**src/rtl/bomba_pkg.sv**
```systemverilog
// Shared types for the bomb game: FSM encoding and BCD helpers.
// Imported by the controller and by the display blocks.
package bomba_pkg;

  localparam int BCD_W = 4;

  typedef enum logic [1:0] {
    OCIOSA  = 2'd0,
    ARMADA  = 2'd1,
    VITORIA = 2'd2,
    DERROTA = 2'd3
  } estado_t;

  function automatic logic [2*BCD_W-1:0] para_bcd(
    input logic [6:0] v
  );
    return {BCD_W'(v / 7'd10), BCD_W'(v % 7'd10)};
  endfunction

endpackage

```
**src/rtl/contador_bcd.sv**
```systemverilog
// Two-digit BCD down-counter: parallel load, decrement with borrow,
// zero flag. Decrement saturates at 00.
module contador_bcd
  import bomba_pkg::*;
(
  input  logic               clk,
  input  logic               rst,
  input  logic               load,
  input  logic [2*BCD_W-1:0] valor,
  input  logic               dec,
  output logic [BCD_W-1:0]   dezena,
  output logic [BCD_W-1:0]   unidade,
  output logic               zero
);

  assign zero = (dezena == '0) && (unidade == '0);

  always_ff @(posedge clk) begin
    if (rst) begin
      dezena  <= '0;
      unidade <= '0;
    end else if (load) begin
      dezena  <= valor[2*BCD_W-1:BCD_W];
      unidade <= valor[BCD_W-1:0];
    end else if (dec && !zero) begin
      if (unidade == '0) begin
        unidade <= BCD_W'(9);
        dezena  <= dezena - BCD_W'(1);
      end else begin
        unidade <= unidade - BCD_W'(1);
      end
    end
  end

endmodule

```
**src/rtl/bomba_controle.sv**
```systemverilog
// Bomb game controller: arming, 1 Hz BCD countdown, code attempts
// and win/lose states.
module bomba_controle
  import bomba_pkg::*;
#(
  parameter logic [7:0] CODE         = 8'hA5,
  parameter int         MAX_TENT     = 3,
  parameter int         TEMPO_PADRAO = 60
) (
  input  logic       clk,
  input  logic       rst,
  input  logic       tick_1hz,
  input  logic       start,
  input  logic [6:0] cfg_tempo,
  input  logic [7:0] codigo,
  input  logic       confirma,
  output logic       armada,
  output logic       sinalderrota,
  output logic       sinalvitoria,
  output logic [3:0] dezena,
  output logic [3:0] unidade,
  output logic [1:0] tentativas,
  output logic       bip
);

  localparam logic [1:0] TENT_INI  = 2'(MAX_TENT);
  localparam logic [6:0] TEMPO_DEF = 7'(TEMPO_PADRAO);

  estado_t    estado, prox;
  logic [1:0] tent_prox;
  logic       carrega, decrementa, zero;
  logic       acerto, ultimo;
  logic [7:0] tempo_ini;

  assign acerto = (codigo == CODE);
  assign ultimo = (dezena == 4'd0) && (unidade == 4'd1);

  assign tempo_ini =
    (cfg_tempo == 7'd0 || cfg_tempo > 7'd99) ?
    para_bcd(TEMPO_DEF) : para_bcd(cfg_tempo);

  // A submitted code is resolved before the tick of the same cycle.
  always_comb begin
    prox       = estado;
    tent_prox  = tentativas;
    carrega    = 1'b0;
    decrementa = 1'b0;
    case (estado)
      ARMADA: begin
        if (confirma && acerto) begin
          prox = VITORIA;
        end else if (confirma && tentativas == 2'd1) begin
          tent_prox = 2'd0;
          prox      = DERROTA;
        end else begin
          if (confirma) tent_prox = tentativas - 2'd1;
          if (tick_1hz) begin
            decrementa = 1'b1;
            if (ultimo) prox = DERROTA;
          end else if (zero) begin
            prox = DERROTA;
          end
        end
      end
      default: begin
        if (start) begin
          prox      = ARMADA;
          carrega   = 1'b1;
          tent_prox = TENT_INI;
        end
      end
    endcase
  end

  always_ff @(posedge clk) begin
    if (rst) begin
      estado     <= OCIOSA;
      tentativas <= TENT_INI;
      bip        <= 1'b0;
    end else begin
      estado     <= prox;
      tentativas <= tent_prox;
      bip        <= decrementa;
    end
  end

  assign armada       = (estado == ARMADA);
  assign sinalvitoria = (estado == VITORIA);
  assign sinalderrota = (estado == DERROTA);

  contador_bcd u_contador (
    .clk     (clk),
    .rst     (rst),
    .load    (carrega),
    .valor   (tempo_ini),
    .dec     (decrementa),
    .dezena  (dezena),
    .unidade (unidade),
    .zero    (zero)
  );

endmodule

```
**config.mk**
```make
export PLATFORM = ihp-sg13g2
export DESIGN_NAME = bomba_controle
export DESIGN_NICKNAME = d
export VERILOG_FILES = /design/src/rtl/bomba_pkg.sv /design/src/rtl/contador_bcd.sv /design/src/rtl/bomba_controle.sv
export SDC_FILE = /design/constraint.sdc
export NUM_CORES = 1
export LEC_CHECK = 0
export ABC_AREA = 0
export CORE_MARGIN = 25
export CORE_UTILIZATION = 60
export CTS_BUF_LIST = sg13g2_buf_8
export DETAILED_ROUTE_END_ITERATION = 7
export DONT_BUFFER_PORTS = 1
export PLACE_DENSITY = 0.84
export SLEW_MARGIN = 20
export SYNTH_ARGS = -nofsm -noshare
export SYNTH_HDL_FRONTEND = slang
export SYNTH_SLANG_ARGS = --single-unit
```
**constraint.sdc**
```tcl
create_clock -name clk -period 1.5 [get_ports clk]
set_input_delay 0.375 -clock clk [delete_from_list [all_inputs] [get_ports clk]]
set_output_delay 0.375 -clock clk [all_outputs]
set_load 0.02 [all_outputs]
```
After elaboration in Yosys (flattened, before gate mapping). Index checks and enable logic that the tools add are counted.

Register bits: 13. Input port bits: 20. Output and inout port bits: 14. Word-level logic and storage cells: 62.

Add/subtract/negate cells: 3. Div/mod/pow operators: 2. Order comparisons: 1. Equal/unequal tests: 10. Multiplexer cells: 25. Reduce and logical (&&, ||, !) cells: 16.

Operator list (number): 2-to-1 mux 2 bit (12); 2-to-1 mux 4 bit (6); != test 5 x 2 -> 1 bit (second input constant) (2); == test 8 bit (second input constant) (1); logical NOT 4 bit (2); 2-to-1 mux 8 bit (1); subtractor 4 x 1 -> 4 bit (second input constant) (2); divider 7 x 4 -> 7 bit (second input constant) (1); > comparator 7 bit (second input constant) (1); logical NOT 7 bit (1); modulo 7 x 4 -> 7 bit (second input constant) (1); 2-to-1 mux 1 bit (6); AND reduction 3 bit (2); nonzero test 2 bit (3); logical AND 1 bit (5); == test 2 x 1 -> 1 bit (second input constant) (2); == test 2 bit (second input constant) (2); == test 4 x 1 -> 1 bit (second input constant) (1); != test 3 x 2 -> 1 bit (second input constant) (1); != test 2 bit (second input constant) (1); AND reduction 2 bit (1); subtractor 2 x 1 -> 2 bit (second input constant) (1); logical NOT 1 bit (1); logical OR 1 bit (1).

Longest topological paths before layout. Gate-level depths: netlist of the first run.

Depth after elaboration: 8. Gate-level depth with buffers: 8.

Modules after synthesis. Synthesis of the first run repeated with hierarchy kept, for this count alone.

Cells, all modules: 200. Area, all modules: 2541.9 µm².

By module, submodules not included: bomba_controle (times used 1, cells each 139, area an instance 1638.3 µm², seq. area each 244.9 µm²); contador_bcd (times used 1, cells each 61, area an instance 903.6 µm², seq. area each 391.9 µm²).

Worst setup path after synthesis of the first run. Ideal clock, no wire load.

Path type: input-to-reg. Start: input codigo[6]. End: register u_contador.unidade[1]. Library setup time: 138 ps. Data arrival time: 1233 ps. Data required time: 1362 ps. Slack: 129 ps. Stages on the path: 6. Cell sequence: or2_1 > nor4_2 > nor4_2 > or2_1 > a21o_1 > a221oi_1.

Word-level cells in the longest chain between the ends: 6.

RTL lines: from (decl) (line bomba_controle.sv:15) `input logic [7:0] codigo,`; == test 8 bit (line bomba_controle.sv:35) `assign acerto = (codigo == CODE);`; logical AND 1 bit (line bomba_controle.sv:50) `if (confirma && acerto) begin`; 2-to-1 mux 1 bit (line bomba_controle.sv:50); 2-to-1 mux 1 bit (line bomba_controle.sv:48) `case (estado)`; logical AND 1 bit (line contador_bcd.sv:25) `end else if (dec && !zero) begin`; nonzero test 2 bit (no source line); to (signal assigned) (line contador_bcd.sv:24) `unidade <= valor[BCD_W-1:0];`; to (signal assigned) (line contador_bcd.sv:30) `unidade <= unidade - BCD_W'(1);`; to (decl) (line contador_bcd.sv:12) `output logic [BCD_W-1:0] unidade,`.

Every way passes these cells. A chain may end at the register's enable or synchronous reset.

Worst setup path in the final report of the first run.
Start: register estado[0]. End: register u_contador.dezena[1].

Word-level cells in the longest chain between the ends: 5. Elaborated cells between the ends (all ways): 8. Those cells by class: eq/ne (1); mux (3); reduce/logical (4).

RTL lines: from (decl) (line bomba_controle.sv:29) `estado_t estado, prox;`; from (signal assigned) (line bomba_controle.sv:81) `estado <= prox;`; == test 2 x 1 -> 1 bit (*) (line bomba_controle.sv:48); 2-to-1 mux 1 bit (line bomba_controle.sv:48); logical AND 1 bit (line contador_bcd.sv:25); nonzero test 2 bit (no source line); AND reduction 2 bit (no source line); to (signal assigned) (line contador_bcd.sv:23) `dezena <= valor[2*BCD_W-1:BCD_W];`; to (signal assigned) (line contador_bcd.sv:28) `dezena <= dezena - BCD_W'(1);`; to (decl) (line contador_bcd.sv:11) `output logic [BCD_W-1:0] dezena,`.

Mark *: on every way between the ends. The rest lies on a longest branch, timed or not.

==> impl_metrics.json, run 1 <==
{
  "status": "finished, final reports clean",
  "die_w_um": 115.2,
  "critPathRequiredTime_ps": 1480,
  "synth_area_per_cell_um2": 12.19,
  "cts-root-buf": "buf_8",
  "fin_cells": 223,
  "cts_max_path_buffers": 2,
  "synth_flop_cell": "dfrbpq_1",
  "busiest_layer": "Metal2",
  "period_minus_slack_ps": 1374,
  "cts.sinks": 13,
  "powerDensity_mw_per_mm2": 371.3,
  "ios": 34,
  "wl_metal4_um": 351,
  "netlist_area_mm2": 0.002547,
  "place_hpwl_um": 4654,
  "max_freq_mhz": 727.8,
  "grt_pass1_wl_um": 9352,
  "gr-usage-all-layers_pct": 6.300,
  "die-area_mm2": 0.01326,
  "yosysUniqueCellTypes": 31,
  "rsz0062_at_grt": "false",
  "htree_levels": 1,
  "yosysWarnings": 1,
  "cts_tree": "built",
  "grt_pass1_vias": 1484,
  "fin_skew_ps": 2.452,
  "drive_gt1_share_pct": 3.139,
  "drc": 0,
  "fin_nets": 244,
  "placed_cells_incl_taps": 219,
  "wl_metal3_um": 2601,
  "synth_commonest_cells": "o21ai_1, nor2_1, a21oi_1",
  "cts.clk_slew.worst_paths_ps": 30,
  "use_metal4_pct": 0.1837,
  "drv_fanout": 0,
  "ys_ff_latch": 13,
  "wl_per_cell_um": 26.40,
  "cts_hold_buf": 0,
  "ctsResizeCount": 0,
  "yosysSeqAreaShare_pct": 25.00,
  "hp-class": "in2reg",
  "slew_headroom_pct": 88.12,
  "grt-ovfl-total": 0,
  "setup_viol": 0,
  "antenna_found_initial": 0,
  "tns_ps": 0,
  "numPortBuffers": 0,
  "core_area_mm2": 0.003890,
  "maxCapViolCount": 0,
  "die_h_um": 115.2,
  "post-cts-setup-buffers": 0,
  "initial_utilization_pct": 65.49,
  "cts_made_buffers": 3,
  "yosys.area.top_type": "dfrbpq_1",
  "drt_iter0_markers": 204,
  "vias_per_cell": 7.076,
  "preCtsSetupSlack_ps": 40.68,
  "cp.arrival_ps": 1350,
  "critical_path.startpoint_type": "flop",
  "routed_wl_um": 5887,
  "nWellTaps": 0,
  "slew_violations": 0,
  "grt.metal2_usage_pct": 16.35,
  "first_pass_iters": 4,
  "clock_latency_ps": 130,
  "hold_violations": 0,
  "tightest_slew_ps": 297.8,
  "p_leak_nw": 84.26,
  "diodes": 0,
  "endpoint_kind": "flop",
  "finalWorstSetupSlack_ps": 126.0,
  "path_class": "reg2reg",
  "cp_max_fo": 5,
  "via_count": 1578,
  "ant_nets": 0,
  "netlist_instances": 209,
  "metal2Wirelength_um": 2934,
  "metal3_usage_pct": 9.508,
  "fin_crit_sh_pct": 91.60,
  "yosysTopAreaCellShare_pct": 25.00,
  "placementRows": 16,
  "gp_congestion": 0.5309,
  "synthTopCellsByArea": "dfrbpq_1, o21ai_1, a221oi_1, a21oi_1, nor2_1",
  "synth.most_common_cell": "o21ai_1",
  "peakVddDrop_mv": 4.026,
  "grt_max_degree": 24,
  "syn_to_final_growth_pct": 4.914
}
## sequential cells by signal (all words and copies together) (netlist names)
name                count
tentativas              2
u_contador.unidade      4
u_contador.dezena       4
estado                  2
bip                     1
## logic make-up after synthesis
family,count (synthesis),synth area share (%)
simple gates,93,33.62
compound gates,70,29.48
other cells,1,0.2849
buf+inv,24,6.910
mux,1,0.7123
flops,13,25.00
xor+xnor,7,3.989
## layout make-up
type,instances,area [um^2]
multi-input cells,171,1727
fillers,212,1217
repair buffers,10,72.58
clock inverters,1,5.443
inverters,12,65.32
flip-flops and latches,13,636.9
tie cells,13,94.35
clock buffers,3,70.76
## cells in the final DEF, fill, tap and decap left out, types with 7 or more instances in the layout
cell type and instances:
o21ai_1 21, nor2_1 20, a21oi_1 19, nor2b_1 13, inv_1 13, dfrbpq_1 13
tiehi 13, a221oi_1 12, nand2_1 10, a21o_1 10, buf_1 10, nand2b_1 8
a22oi_1 8, nor3_1 8, or2_1 7, nand3_1 7
## routing by layer
| metal | vias to the layer above | share of wire, % |
|---|---|---|
| Metal1 | 775 | - |
| Metal5 | - | 0 |
| Metal3 | 83 | 44 |
| Metal4 | 0 | 6.0 |
| Metal2 | 720 | 50 |
## critical path: stages (launching register included)
cell	delay, ps
dfrbpq_1	210
nor2b_1	220
nand3_1	220
nor4_2	190
buf_1	140
a21oi_1	80
a221oi_1	170
## metrics by stage
stage | instance area [um^2] | utilization (%) | power, mW | hold slack, ps
detailed placement | 2596 | 66.74 | 0.7535 | 316.2
CTS | 2673 | 68.70 | 0.9935 | 296.7
finish | 2673 | 68.70 | 0.9924 | 295.9
global route | 2673 | 68.70 | 1.039 | 296.6
global placement | 2596 | 66.74 | 0.7441 | 303.6
floorplan | 2635 | - | 0.7235 | 298.7
## power by group
part	internal [mW]	switching, mW
clock	0.150	0.0877
sequential	0.500	0.0320
combinational	0.0917	0.131
total	0.742	0.251
## final timing paths
check                                       startpoint                                end  slack [ps]  cells after the start
worst max-delay path            estado[0]$_SDFFE_PP0P_  u_contador.dezena[1]$_SDFFE_PP0P_         130                      6
worst min-delay path                               rst             estado[1]$_SDFFE_PP0P_         300                      1
worst max register to register  estado[0]$_SDFFE_PP0P_  u_contador.dezena[1]$_SDFFE_PP0P_         130                      6
worst min register to register  estado[1]$_SDFFE_PP0P_             estado[1]$_SDFFE_PP0P_         330                      2
Note: power is estimated with default switching activity, not from simulation.
==> run 2, diff against run 1 <==
- BUFFER_PORTS_ARGS: default -> -buffer_cell sg13g2_buf_2
- CORE_UTILIZATION: 60 -> 58
- DONT_BUFFER_PORTS: 1 -> default
- PLACE_DENSITY: 0.84 -> 0.9
==> run 2 against run 1 <==
Net effect:
- clock power down 2%
- final area up 19%
- die area up 1.9%
- critical path depth up 1
- hold slack better by 38 ps
==> impl_metrics.json, run 2 (synthesis gave the netlist of run 1 again) <==
{
  "wl_metal3_um": 2426,
  "drt_iter0_markers": 218,
  "cts_max_path_buffers": 2,
  "core_area_mm2": 0.004226,
  "final_cell_mix": "buf_2, buf_1, o21ai_1",
  "slew_headroom_pct": 90.40,
  "place_hpwl_um": 5067,
  "fin_cells": 279,
  "wl_metal4_um": 394,
  "critPathRequiredTime_ps": 1490,
  "antenna_found_initial": 0,
  "endpoint_kind": "flop",
  "ctsResizeCount": 0,
  "layout_commonest_cell": "buf_2",
  "vias_per_cell": 6.341,
  "preCtsSetupSlack_ps": 14.18,
  "placementRows": 17,
  "fin_nets": 300,
  "hp-class": "reg2reg",
  "cts.sinks": 13,
  "peakVddDrop_mv": 2.131,
  "fillCellCount": 221,
  "syn_to_final_growth_pct": 24.86,
  "initial_utilization_pct": 60.28,
  "placed_cells_incl_taps": 275,
  "grt_max_degree": 9,
  "grt_pass1_vias": 1694,
  "tns_ps": 0,
  "status": "finished, final reports clean",
  "htree_levels": 1,
  "die_w_um": 116.3,
  "metal2Wirelength_um": 3352,
  "reg.largest.list": "u_contador.dezena (4), u_contador.unidade (4)",
  "clock_latency_ps": 130,
  "slew_violations": 0,
  "routed_wl_um": 6173,
  "maxCapViolCount": 0,
  "critical_path.startpoint_type": "primary input",
  "cts_tree": "built",
  "drc": 0,
  "path_class": "in2reg",
  "rsz0062_at_grt": "false",
  "powerDensity_mw_per_mm2": 335.1,
  "hold_violations": 0,
  "nWellTaps": 0,
  "gp_congestion": 0.4737,
  "max_freq_mhz": 735.0,
  "cts_hold_buf": 0,
  "wl_per_cell_um": 22.13,
  "place_area_mm2": 0.003104,
  "first_pass_iters": 4,
  "fin_crit_sh_pct": 90.70,
  "fin_skew_ps": 1.393,
  "drv_fanout": 0,
  "final_area_mm2": 0.003181,
  "cpPeakStageDelay_ps": 240,
  "ios": 34,
  "post-cts-setup-buffers": 0,
  "cts.clk_slew.worst_paths_ps": 30,
  "die_h_um": 116.3,
  "tightest_slew_ps": 240.8,
  "cts_made_buffers": 3,
  "drive_gt1_share_pct": 16.85,
  "p_leak_nw": 80.60,
  "diodes": 0,
  "grt_pass1_wl_um": 10200,
  "ant_nets": 0,
  "period_minus_slack_ps": 1361,
  "numPortBuffers": 33,
  "die-area_mm2": 0.01352,
  "setup_viol": 0,
  "cp.arrival_ps": 1350,
  "power_mw": 1.066,
  "finalWorstSetupSlack_ps": 139.5,
  "cts-root-buf": "buf_8",
  "via_count": 1769,
  "gr-usage-all-layers_pct": 6.258,
  "grt-ovfl-total": 0,
  "cp_slowest_cell": "nor4_2",
  "cp_max_fo": 4,
  "worstPathCellList": "buf_2 > or2_1 > nor4_2 > nor4_2 > or2_1 > a21o_1 > a221oi_1"
}
## run 2: cell types whose count changed in the layout (fill, tap and decap cells not counted), sizes merged
cell	change
buf	+56
## run 2: final timing paths
kind | cells after the start | start | to | slack, ps
setup / recovery | 7 | codigo[6] | u_contador.unidade[1]$_SDFFE_PP0P_ | 140
hold / removal | 2 | u_contador.dezena[2]$_SDFFE_PP0P_ | u_contador.dezena[2]$_SDFFE_PP0P_ | 330
setup reg to reg | 6 | estado[0]$_SDFFE_PP0P_ | u_contador.dezena[2]$_SDFFE_PP0P_ | 170
hold reg to reg | 2 | u_contador.dezena[2]$_SDFFE_PP0P_ | u_contador.dezena[2]$_SDFFE_PP0P_ | 330
## run 2: per-stage QoR
stage	hold WS, ps	util, %
floorplan	298.7	-
global placement	315.9	73.47
detailed placement	326.8	73.47
CTS	335.5	75.27
global route	370.3	75.27
finish	334.3	75.27
## run 2: critical path: cells and delay by family
family	cells	cell delay, ps
buffers and inverters	1	60
AOI/OAI and AO/OA	2	260
and+or+nand+nor	4	660
## run 2: area by class of cell
type	instances	area (um^2)	area share (%)
multi-input combinational	171	1727	54.31
inverter	12	65.32	2.054
clock buffer	3	70.76	2.225
sequential	13	636.9	20.02
timing repair buffer	66	580.6	18.25
tie	13	94.35	2.966
clock inverter	1	5.443	0.1711
## run 2: per-layer routing
metal   GRT usage, %  share of wire (%)  vias up
Metal3         8.268                 39       82
Metal1             -                  -      892
Metal4             0                6.4        0
Metal2         17.92                 54      795
Metal5             0                  0        -
## run 2: report_power, final
group | internal [mW] | total (mW) | switching, mW
logic | 0.131 | 0.311 | 0.180
clock network | 0.150 | 0.233 | 0.0831
registers | 0.500 | 0.523 | 0.0223
